`config.mk`:
```
export PLATFORM = asap7
export DESIGN_NAME = keypad_entry_flat
export DESIGN_NICKNAME = d
export VERILOG_FILES = /design/src/rtl/keypad_entry_if.sv /design/src/rtl/keypad_entry.sv /design/src/flat_wrapper.sv
export SDC_FILE = /design/constraint.sdc
export NUM_CORES = 1
export LEC_CHECK = 0
export ABC_AREA = 0
export CORE_ASPECT_RATIO = 0.6
export CORE_MARGIN = 0.5
export CORE_UTILIZATION = 50
export CORNER = WC
export CTS_BUF_LIST = BUFx8_ASAP7_75t_R
export DETAILED_ROUTE_END_ITERATION = 7
export DONT_BUFFER_PORTS = 1
export PLACE_DENSITY = 0.7
export SYNTH_ARGS = -nofsm -noshare
export SYNTH_HDL_FRONTEND = slang
export SYNTH_SLANG_ARGS = --single-unit
```
`constraint.sdc`:
```
# times in ps, capacitances in fF
create_clock -name clk -period 910 [get_ports clk]
set_input_delay 136.5 -clock clk [delete_from_list [all_inputs] [get_ports clk]]
set_output_delay 136.5 -clock clk [all_outputs]
set_load 1 [all_outputs]
```
`src/rtl/keypad_entry_if.sv`:
```
// Bundles the scanner-facing key strobe and the application-facing
// entry/result signals of keypad_entry.
interface keypad_entry_if #(
  parameter int DIGITS  = 4,
  parameter int VALUE_W = 14,
  parameter int CNT_W   = 3
);
  logic [11:0]         scan_in;
  logic                valid_in;
  logic [4*DIGITS-1:0] bcd_out;
  logic [CNT_W-1:0]    digit_cnt;
  logic                busy;
  logic [VALUE_W-1:0]  value_out;
  logic                done;
  logic                err;

  // Key source / result consumer side
  modport master (
    output scan_in, valid_in,
    input  bcd_out, digit_cnt, busy, value_out, done, err
  );

  // keypad_entry side
  modport slave (
    input  scan_in, valid_in,
    output bcd_out, digit_cnt, busy, value_out, done, err
  );
endinterface

```
`src/rtl/keypad_entry.sv`:
```
// Keypad digit entry: collects one-hot keys into a BCD buffer, and on '#'
// converts the buffer to binary one digit per cycle (most significant first).
module keypad_entry #(
  parameter int DIGITS  = 4,
  parameter int VALUE_W = 14,
  parameter int CNT_W   = 3
) (
  input logic          clk,
  input logic          rst,
  keypad_entry_if.slave bus
);
  typedef enum logic {ENTRY = 1'b0, CONV = 1'b1} state_t;

  state_t              state_q, state_d;
  logic [4*DIGITS-1:0] bcd_q, bcd_d;
  logic [CNT_W-1:0]    cnt_q, cnt_d;
  logic [CNT_W-1:0]    idx_q, idx_d;
  logic [VALUE_W-1:0]  acc_q, acc_d;
  logic [VALUE_W-1:0]  val_q, val_d;
  logic                busy_q, busy_d;
  logic                done_q, done_d;
  logic                err_q, err_d;

  logic                key_ok;
  logic [3:0]          dig;
  logic [3:0]          nib;
  logic [VALUE_W-1:0]  sum;

  // Key decode: exactly-one-hot test and digit encode of bits 0..9
  always_comb begin
    key_ok = (bus.scan_in != 12'h000) &&
             ((bus.scan_in & (bus.scan_in - 12'h001)) == 12'h000);
    dig = 4'd0;
    for (int i = 0; i < 10; i++)
      if (bus.scan_in[i]) dig = 4'(i);
  end

  // Conversion datapath: acc*10 + selected nibble, multiply as shift-add
  always_comb begin
    nib = bcd_q[{idx_q, 2'b00} +: 4];
    sum = (acc_q << 3) + (acc_q << 1) + VALUE_W'(nib);
  end

  // Next-state logic for the entry/convert FSM and all registered outputs
  always_comb begin
    state_d = state_q;
    bcd_d   = bcd_q;
    cnt_d   = cnt_q;
    idx_d   = idx_q;
    acc_d   = acc_q;
    val_d   = val_q;
    busy_d  = busy_q;
    done_d  = 1'b0;
    err_d   = 1'b0;
    case (state_q)
      ENTRY: begin
        if (bus.valid_in) begin
          if (!key_ok) begin
            err_d = 1'b1;
          end else if (bus.scan_in[11]) begin
            if (cnt_q == '0) begin
              err_d = 1'b1;
            end else begin
              state_d = CONV;
              busy_d  = 1'b1;
              acc_d   = '0;
              idx_d   = cnt_q - 1'b1;
            end
          end else if (bus.scan_in[10]) begin
            bcd_d = '0;
            cnt_d = '0;
          end else if (cnt_q == CNT_W'(DIGITS)) begin
            err_d = 1'b1;
          end else begin
            bcd_d = (bcd_q << 4) | (4*DIGITS)'(dig);
            cnt_d = cnt_q + 1'b1;
          end
        end
      end
      CONV: begin
        // Keys are refused while converting; conversion carries on regardless
        err_d = bus.valid_in;
        if (idx_q == '0) begin
          val_d   = sum;
          done_d  = 1'b1;
          bcd_d   = '0;
          cnt_d   = '0;
          busy_d  = 1'b0;
          state_d = ENTRY;
        end else begin
          acc_d = sum;
          idx_d = idx_q - 1'b1;
        end
      end
      default: state_d = ENTRY;
    endcase
  end

  // State register; reset also aborts a conversion without a done pulse
  always_ff @(posedge clk) begin
    if (rst) begin
      state_q <= ENTRY;
      bcd_q   <= '0;
      cnt_q   <= '0;
      idx_q   <= '0;
      acc_q   <= '0;
      val_q   <= '0;
      busy_q  <= 1'b0;
      done_q  <= 1'b0;
      err_q   <= 1'b0;
    end else begin
      state_q <= state_d;
      bcd_q   <= bcd_d;
      cnt_q   <= cnt_d;
      idx_q   <= idx_d;
      acc_q   <= acc_d;
      val_q   <= val_d;
      busy_q  <= busy_d;
      done_q  <= done_d;
      err_q   <= err_d;
    end
  end

  assign bus.bcd_out   = bcd_q;
  assign bus.digit_cnt = cnt_q;
  assign bus.busy      = busy_q;
  assign bus.value_out = val_q;
  assign bus.done      = done_q;
  assign bus.err       = err_q;
endmodule

```
`src/flat_wrapper.sv`:
```
// flat-port wrapper written by rule: the top's interface ports become plain ports
module keypad_entry_flat 
#(
  parameter int DIGITS  = 4,
  parameter int VALUE_W = 14,
  parameter int CNT_W   = 3
)
  (clk, rst, bus_scan_in, bus_valid_in, bus_bcd_out, bus_digit_cnt, bus_busy, bus_value_out, bus_done, bus_err);
  keypad_entry_if #(.DIGITS(DIGITS), .VALUE_W(VALUE_W), .CNT_W(CNT_W)) bus_i ();
  input logic clk;
  input logic rst;
  input wire logic [$bits(bus_i.scan_in)-1:0] bus_scan_in;
  input wire logic [$bits(bus_i.valid_in)-1:0] bus_valid_in;
  output wire logic [$bits(bus_i.bcd_out)-1:0] bus_bcd_out;
  output wire logic [$bits(bus_i.digit_cnt)-1:0] bus_digit_cnt;
  output wire logic [$bits(bus_i.busy)-1:0] bus_busy;
  output wire logic [$bits(bus_i.value_out)-1:0] bus_value_out;
  output wire logic [$bits(bus_i.done)-1:0] bus_done;
  output wire logic [$bits(bus_i.err)-1:0] bus_err;
  assign bus_i.scan_in = bus_scan_in;
  assign bus_i.valid_in = bus_valid_in;
  assign bus_bcd_out = bus_i.bcd_out;
  assign bus_digit_cnt = bus_i.digit_cnt;
  assign bus_busy = bus_i.busy;
  assign bus_value_out = bus_i.value_out;
  assign bus_done = bus_i.done;
  assign bus_err = bus_i.err;
  keypad_entry #(.DIGITS(DIGITS), .VALUE_W(VALUE_W), .CNT_W(CNT_W)) u_core (.clk(clk), .rst(rst), .bus(bus_i));
endmodule
```
==> impl_metrics.ini, run 1 <==
[floorplan]
die_w_um = 15.07
start_util_pct = 50.77
num_rows = 31
die_area_um2 = 142.4
io_pins = 51
core_um2 = 117.1
fp.dieH_um = 9.444

[clock_network]
clockRootBuffer = BUFx8
cts_made_buffers = 5
cts_sinks = 53
insertion_delay_ps = 72
clk_pin_slew_ps = 29
cts_tree = done
htree_num_levels = 2
cts_buffer_depth = 2

[pwr]
cellPowerDensity_nw_per_um2 = 1515
leakage_nw = 900.2
vdd_drop_max_mv = 0.6215
finalPower_mw = 0.09210

[sta]
period_share_pct = 99.84
finalSetupTns_ps = 0
drv_slew = 0
slew_headroom_pct = 26.96
max_freq_mhz = 1101
finalHoldViolCount = 0
tightestPinTransition_ps = 233.7
setup_viol = 0
skew_ps = 4.022
min_period_ps = 908.5
grt_setup_unrepaired = true

[route]
post_drt_via_cell_ratio = 7.697
dr_total_vias = 4349
drt_iter0_drc = 170
ant_nets = 0
dr.pass1.iters = 4
wirelength_mm = 1.208
drcViolationCount = 0
wire_per_inst_um = 2.138

[cells_and_area]
final_area_um2 = 60.78
drive_gt1_share_pct = 34.99
antennaDiodeCount = 0
regArea_um2 = 15.45
n_fill_cell = 622
multi_input_area_um2 = 36.93
mostFrequentLayoutCells = 75 x INVx1, 53 x DFFHQNx1, 36 x AND2x2, 32 x AO21x1, 30 x NOR2x1
layout.nets = 519
final_common_cell = INVx1
area_growth_pct = 2.282

[setup_path]
worstPathMaxFanout = 5
slowest_stage = FAx1
critical_path_required_ps = 963
cp-start-kind = flip-flop
slowest_delay_ps = 113
path_cells = NAND2x1 -> OA211x2 -> OAI21x1 -> FAx1 -> FAx1 -> INVx1 -> MAJx2 -> AOI221x1 -> OR4x1 -> AND3x1 -> OA22x2 -> AO22x2 -> AND2x4 -> AND3x1 -> OR4x2 -> NAND2x2
critical_path_class = reg -> reg
crit_path_end_kind = flip-flop
crit_buf_inv = 1
cp.arrival_ps = 961
path_delay_family = simple AND/OR/NAND/NOR gates

[global_routing]
track_usage_pct = 10.42
grt_pass1_wl_mm = 1.878
grt_max_degree = 30
grt-ovfl-total = 0
grt_pass1_vias = 3769

[min_path]
hold_path.class = in -> reg

[yosys]
async_flop_share_pct = 0
yosysUniqueCellTypes = 43
syn_area_per_cell_um2 = 0.1163
netlist_area_um2 = 59.43
ys_seq_elements = 53
synth.net_count = 528
syn_inst = 511
synth_seq_area_share_pct = 26.01
ys_warn_count = 1
synth-compound-area-share_pct = 26.18
synth_comb_area_leader = simple AND/OR/NAND/NOR gates
synth-adder-area-share_pct = 1.570
synthXorXnorAreaFrac_pct = 8.096
synthSimpleGateAreaFrac_pct = 26.30
synth_ff_type = DFFHQNx1

[place]
hpwl_um = 917.9
dpl-instance-area_um2 = 59.02
io_buffers = 0
place.gp.congestion = 0.5884

[run_status]
status = finished clean

[job]
maxCapViolCount = 0
-- Yosys cell counts (all sizes together) (10+ instances only) --
cell type / count / area, um^2
AO21: 32 / 2.799
OAI22: 16 / 2.333
OA21: 24 / 2.449
OA211: 20 / 2.333
AOI21: 11 / 1.283
INV: 75 / 3.295
OR3: 27 / 2.362
AND2: 38 / 3.441
AND3: 15 / 1.312
OR4: 16 / 1.648
OR2: 10 / 0.8748
NAND2: 28 / 2.566
BUF: 45 / 3.747
NOR2: 31 / 2.770
DFFHQN: 53 / 15.45
XNOR2: 23 / 3.689
-- worst reg2reg max path, delay by kind of cell, from the launching register on --
kind                     cells  stage delay [ps]
AO/OA/AOI/OAI                5              214
adder cells (fa/ha/maj)      3              233
buffers and inverters        1               51
flip-flops                   1              108
AND/OR/NAND/NOR              7              283
-- timing repair --
item,in CTS,in global routing
setup endpoints to repair,2,2
pin swaps,14,3
resized for setup,3,0
setup buffers,4,4
hold buffers,0,0
-- per-stage QoR --
stage / setup WS [ps] / utilization (%) / cells / hold WS [ps]
finish: 1.451 / 51.92 / 565 / 51.60
global route: -20.40 / 51.92 / 565 / 49.69
CTS: -4.250 / 51.68 / 561 / 51.06
detailed placement: -31.17 / 50.42 / 549 / 100.1
global placement: -4.977 / 50.42 / 549 / 96.57
floorplan: 0.9766 / - / 511 / 94.49
-- final cells by class --
cell class              count  area share (%)
inverters                  75           5.421
flip-flops and latches     53           25.43
clock buffers               5           1.439
multi-input cells         338           60.76
well taps                  62           2.974
clock inverters             3          0.3598
repair buffers             29           3.622
-- layer usage --
metal | GRT usage (%) | vias up | wire [um]
M3 | 16.85 | 279 | 479
M2 | 28.87 | 2340 | 547
M7 | 0 | - | 0
M5 | 1.928 | 2 | 33
M4 | 3.437 | 48 | 144
M1 | - | 1680 | -
M6 | 0 | 0 | 3
-- flip-flops by register name, summed over array words and instances (netlist names) --
register              flops
u_core.bus.bcd_out       16
u_core.bus.value_out     14
u_core.acc_q             13
u_core.bus.digit_cnt      3
u_core.idx_q              3
u_core.bus.busy           1
u_core.bus.done           1
u_core.bus.err            1
u_core.state_q            1
-- logic make-up (layout without fill, tap and decap cells) --
logic type	count (synthesis)	in the layout
buffers and inverters	120	112
AND/OR/NAND/NOR	170	170
adder cells (fa/ha/maj)	6	6
flip-flops	53	53
AO/OA/AOI/OAI	132	132
XOR/XNOR	30	30
-- where the power goes --
group / switching (mW) / total, mW / internal (mW)
combinational: 0.00138 / 0.00335 / 0.00121
sequential: 0.0000158 / 0.0544 / 0.0542
clock: 0.0186 / 0.0344 / 0.0158
-- worst paths after layout --
kind | from | to | slack, ps | cells after the start
hold / removal | rst | u_core.bus.value_out[12] | 52 | 1
hold reg to reg | u_core.bus.value_out[12] | u_core.bus.value_out[12] | 100 | 2
setup reg to reg | u_core.idx_q[1] | u_core.acc_q[12] | 1 | 16
setup / recovery | u_core.idx_q[1] | u_core.acc_q[12] | 1 | 16
Power figures use the tool's default switching activity.
==> inputs of run 2 (changes only) <==
--- a/config.mk
+++ b/config.mk
@@ -6,14 +6,17 @@
 export NUM_CORES = 1
 export LEC_CHECK = 0
 export ABC_AREA = 0
+export CAP_MARGIN = 20
+export CELL_PAD_IN_SITES_DETAIL_PLACEMENT = 1
+export CELL_PAD_IN_SITES_GLOBAL_PLACEMENT = 1
 export CORE_ASPECT_RATIO = 0.6
 export CORE_MARGIN = 0.5
-export CORE_UTILIZATION = 50
+export CORE_UTILIZATION = 46
 export CORNER = WC
 export CTS_BUF_LIST = BUFx8_ASAP7_75t_R
 export DETAILED_ROUTE_END_ITERATION = 7
 export DONT_BUFFER_PORTS = 1
-export PLACE_DENSITY = 0.7
+export PLACE_DENSITY_LB_ADDON = 0.1
 export SYNTH_ARGS = -nofsm -noshare
 export SYNTH_HDL_FRONTEND = slang
 export SYNTH_SLANG_ARGS = --single-unit
==> run 2 against run 1 <==
Net effect:
- global-route usage up 0.37 points
- largest cell class unchanged
- clock skew up 1.1 ps
- first-iteration DRC count down 42%
- setup slack better by 4.4 ps
==> impl_metrics.ini, run 2 (synthesized netlist as in run 1, its figures left out) <==
[min_path]
holdCritStartpoint = rst
hold_path.class = in -> reg
min_path_cells = 1
min_to = u_core.bus.value_out[12]

[cells_and_area]
layout.nets = 529
largest_reg_flops = 16
area_growth_pct = 4.048
drive_gt1_share_pct = 36.65
antennaDiodeCount = 0
layout.cells.non_filler = 577
mostFrequentLayoutCells = 73 x INVx1, 53 x DFFHQNx1, 35 x AND2x2, 32 x AO21x1, 31 x BUFx2
final_common_cell = INVx1
fin_util_pct = 49.09

[clock_network]
cts_sinks = 53
cts_tree = done
htree_num_levels = 2
ctsHoldBuffers = 0
cts_buffer_depth = 2
insertion_delay_ps = 73
clockRootBuffer = BUFx8
cts_made_buffers = 5
clk_pin_slew_ps = 31

[sta]
drv_slew = 0
setup_viol = 0
period_share_pct = 99.36
finalHoldViolCount = 0
tightestPinTransition_ps = 244.5
grt_setup_unrepaired = true
slew_headroom_pct = 23.59
skew_ps = 5.124
hold_ws_ps = 48.50
max_freq_mhz = 1106
min_period_ps = 904.2

[floorplan]
start_util_pct = 47.18
die_area_um2 = 153.7
die_w_um = 15.67
num_rows = 32
fp.dieH_um = 9.804
io_pins = 51
core_um2 = 126.0

[run_status]
status = finished clean

[global_routing]
grt_pass1_vias = 4059
grt_pass1_wl_mm = 2.105
track_usage_pct = 10.79
grt_max_degree = 36
grt-ovfl-total = 0

[job]
maxCapViolCount = 0

[pwr]
cellPowerDensity_nw_per_um2 = 1531
vdd_drop_max_mv = 0.6409
leakage_nw = 929.9
finalPower_mw = 0.09465

[setup_path]
worstReg2RegStart = u_core.idx_q[1]
path_cells = BUFx6f -> BUFx3 -> OA211x2 -> OA21x2 -> AND2x2 -> AND2x4 -> FAx1 -> BUFx3 -> NOR2x1 -> OAI21x1 -> AO211x2 -> AND4x1 -> AND4x2 -> OA22x2 -> AND3x1 -> OA21x2 -> AOI21x1 -> OR4x2 -> NAND2x2
critical_path_required_ps = 964
reg2reg_slack_ps = 6
cp-start-kind = flip-flop
worstReg2RegEnd = u_core.acc_q[12]
ff2ff_path_depth = 19
cp.arrival_ps = 958
worstPathMaxFanout = 8
slowest_stage = DFFHQNx1
critical_path_class = reg -> reg
crit_path_end_kind = flip-flop
slowest_delay_ps = 116

[route]
wirelength_mm = 1.356
drt_iter0_drc = 99
ant_nets = 0
drcViolationCount = 0
dr.pass1.iters = 4
dr_total_vias = 4422
wire_per_inst_um = 2.350
post_drt_via_cell_ratio = 7.664

[place]
hpwl_mm = 1.020
place.gp.congestion = 0.5487
io_buffers = 0
dp.cells = 556
-- run 2: cell types whose count changed in the layout (fill, tap and decap cells not counted) --
cell,previous run,this run
BUFx2,27,31
INVx1,75,73
AND2x4,2,3
INVx6,0,2
BUFx3,1,7
INVx4,2,1
AND2x2,36,35
INVx2,1,2
-- run 2: worst max-delay path by stage --
stage	start	endpoint	slack, ps	cells after the start
finish	u_core.idx_q[1]	u_core.acc_q[12]	6	19
global route	u_core.idx_q[1]	u_core.acc_q[12]	-11	19
CTS	u_core.idx_q[1]	u_core.acc_q[12]	10	19
detailed placement	u_core.idx_q[1]	u_core.acc_q[12]	-59	16
global placement	u_core.idx_q[1]	u_core.acc_q[12]	-22	16
floorplan	u_core.idx_q[1]	u_core.acc_q[12]	1	18
-- run 2: report_power, final --
part           internal, mW  switching [mW]
Clock                0.0165          0.0204
Sequential           0.0541       0.0000176
Combinational       0.00122         0.00143
Total                0.0719          0.0218
-- run 2: routing by layer --
| metal | vias up | global-route usage, % | wire length [um] |
|---|---|---|---|
| M5 | 0 | 1.351 | 24 |
| M2 | 2448 | 29.97 | 640 |
| M6 | 0 | 0 | 0 |
| M3 | 236 | 18.07 | 562 |
| M7 | - | 0 | 0 |
| M4 | 38 | 3.426 | 129 |
| M1 | 1700 | - | - |
-- run 2: final cells by class --
cell class	instances	area, um^2
Timing Repair Buffer	39	3.018
Fill cell	871	64.14
Multi-Input combinational cell	338	36.99
Sequential cell	53	15.45
Tap cell	64	1.866
Clock inverter	3	0.3208
Inverter	75	3.310
Clock buffer	5	0.8748
-- run 2: timing repair --
action | CTS | global route
gates cloned | 0 | 0
setup buffers | 9 | 4
resized for setup | 1 | 5
pin swaps | 10 | 8
setup endpoints to repair | 4 | 1
-- run 2: stage by stage --
| stage | setup WS [ps] | TNS [ps] | cell area, um^2 |
|---|---|---|---|
| 2_1_floorplan | 0.9766 | 0 | 59.49 |
| 3_3_place_gp | -21.96 | -21.96 | 59.44 |
| 3_5_place_dp | -58.98 | -99.19 | 59.44 |
| 4_1_cts | 9.704 | 0 | 61.35 |
| 5_1_grt | -10.95 | -10.95 | 61.83 |
| 6_report | 5.810 | 0 | 61.83 |
-- run 2: critical path, delay by kind of cell, from the launching register on --
family | cells | cell delay, ps
AO/OA/AOI/OAI | 7 | 269
adder cells (fa/ha/maj) | 1 | 45
buffers and inverters | 3 | 123
flip-flops | 1 | 116
AND/OR/NAND/NOR | 8 | 328
==> inputs of run 3 (changes only) <==
--- a/config.mk
+++ b/config.mk
@@ -10,7 +10,6 @@
 export CELL_PAD_IN_SITES_DETAIL_PLACEMENT = 1
 export CELL_PAD_IN_SITES_GLOBAL_PLACEMENT = 1
 export CORE_ASPECT_RATIO = 0.6
-export CORE_MARGIN = 0.5
 export CORE_UTILIZATION = 46
 export CORNER = WC
 export CTS_BUF_LIST = BUFx8_ASAP7_75t_R
==> run 3 against run 2 <==
Net effect:
- final cell count down 1.2%
- non-clock buffer count is 7 lower
- clock-buffer cell count did not move
- sequential power is essentially flat
- first-iteration DRC count fell by 5.1%
- sequential share of layout area rose by 0.27 points
- utilization shrank 0.71 points
- via count is 0.61% lower
- register-to-register slack better by 3 ps
- maximum frequency grew 0.36%
- sequential cell count is the same
- critical path type unchanged
- critical endpoint unchanged
==> impl_metrics.ini, run 3 (synthesized netlist as in run 1, its figures left out) <==
[floorplan]
start_util_pct = 47.00
io_pins = 51
fp.dieH_um = 10.80
die_area_um2 = 180.1
num_rows = 32
die_w_um = 16.67
core_um2 = 126.4

[sta]
drv_slew = 0
tightestPinTransition_ps = 242.9
period_share_pct = 99.00
grt_setup_unrepaired = true
finalSetupTns_ps = 0
max_freq_mhz = 1110
setup_ws_ps = 9.068
finalHoldViolCount = 0
min_period_ps = 900.9
slew_headroom_pct = 24.10
skew_ps = 4.732
setup_viol = 0

[pwr]
intPower_mw = 0.07190
power_switching_mw = 0.02200
cellPowerDensity_nw_per_um2 = 1550
vdd_drop_max_mv = 0.6810
pwr-share-seq_pct = 57.3
pwr-share-clk_pct = 39.2
swShare_pct = 23.20
comb_power_share_pct = 3.6
finalPower_mw = 0.09481
leakage_nw = 910.0

[run_status]
status = finished clean

[cells_and_area]
antennaDiodeCount = 0
mostFrequentLayoutCells = 74 x INVx1, 53 x DFFHQNx1, 36 x AND2x2, 32 x AO21x1
layout.nets = 522
area_growth_pct = 2.920
final_area_um2 = 61.16
largest_reg_flops = 16
final_common_cell = INVx1
drive_gt1_share_pct = 35.57

[global_routing]
grt_max_degree = 26
grt_pass1_wl_mm = 2.122
grt_pass1_vias = 4042
grt-ovfl-total = 0
track_usage_pct = 9.339

[clock_network]
cts_tree = done
clockRootBuffer = BUFx8
ctsHoldBuffers = 0
htree_num_levels = 2
cts_buffer_depth = 2
cts_sinks = 53
clk_pin_slew_ps = 32
insertion_delay_ps = 73
cts_made_buffers = 5

[route]
ant_nets = 0
drt_iter0_drc = 94
drcViolationCount = 0
wirelength_mm = 1.375
dr_total_vias = 4395
post_drt_via_cell_ratio = 7.711
wire_per_inst_um = 2.412
dr.pass1.iters = 3

[setup_path]
worstPathMaxFanout = 12
crit_path_end_kind = flip-flop
critical_path_class = reg -> reg
cp.arrival_ps = 954
cp-start-kind = flip-flop
critical_path_required_ps = 963

[job]
maxCapViolCount = 0

[place]
pre_cts_ws_ps = -32.15
place.gp.congestion = 0.5459
io_buffers = 0
dpl-instance-area_um2 = 59.37
hpwl_mm = 1.053

[min_path]
hold_path.class = in -> reg
-- run 3: cell types whose count changed in the layout (fill, tap and decap cells not counted) --
cell    previous run  this run
INVx2              2         1
AND2x4             3         2
BUFx3              7         1
BUFx2             31        30
AND2x2            35        36
INVx1             73        74
-- run 3: layout make-up --
| type | count | area, um^2 |
|---|---|---|
| fill | 880 | 65.27 |
| multi-input combinational | 338 | 36.93 |
| sequential | 53 | 15.45 |
| inverter | 75 | 3.295 |
| timing repair buffer | 32 | 2.420 |
| tap | 64 | 1.866 |
| clock buffer | 5 | 0.8748 |
| clock inverter | 3 | 0.3208 |
-- run 3: what timing repair did --
action	CTS	global route
gates resized for setup	3	0
pin swaps	15	5
setup buffers	5	2
endpoints found under the setup margin	2	2
-- run 3: power groups by stage --
stage               Combinational, mW  Sequential (mW)  Clock (mW)
detailed placement            0.00336           0.0564           0
global placement              0.00333           0.0564           0
floorplan                     0.00368           0.0564           0
finish                        0.00338           0.0543      0.0371
global route                  0.00353           0.0542      0.0393
CTS                           0.00338           0.0543      0.0377
-- run 3: per-stage QoR --
stage,hold slack (ps),utilization [%],cells
3_3_place_gp,99.12,46.96,555
3_5_place_dp,99.75,46.96,555
6_report,53.37,48.37,570
5_1_grt,51.43,48.37,570
2_1_floorplan,94.49,-,511
4_1_cts,50.37,48.26,568
-- run 3: final timing paths --
| kind | start | to | slack, ps | depth (start not counted) |
|---|---|---|---|---|
| min reg2reg | u_core.bus.value_out[12] | u_core.bus.value_out[12] | 100 | 2 |
| max | u_core.idx_q[1] | u_core.acc_q[12] | 9 | 19 |
| max reg2reg | u_core.idx_q[1] | u_core.acc_q[12] | 9 | 19 |
| min | rst | u_core.bus.value_out[11] | 53 | 1 |
-- run 3: layer usage --
layer,GRT usage [%],wire [um]
M6,0,0
M5,1.314,38
M7,0,0
M3,15.57,528
M2,24.85,654
M4,3.733,153
-- run 3: critical path: stages, from the launching register on --
cell and delay, ps:
DFFHQNx1 113, BUFx6f 51, AND2x2 35, AO211x2 41, NAND2x1 20, AO21x1 29
OA21x2 35, AND2x2 35, FAx1 34, INVx1 45, MAJx2 51, AOI221x1 38
OR4x1 74, AO32x1 52, AND2x4 34, AO22x2 41, AND2x4 29, AND3x1 26
OR4x2 76, NAND2x2 17
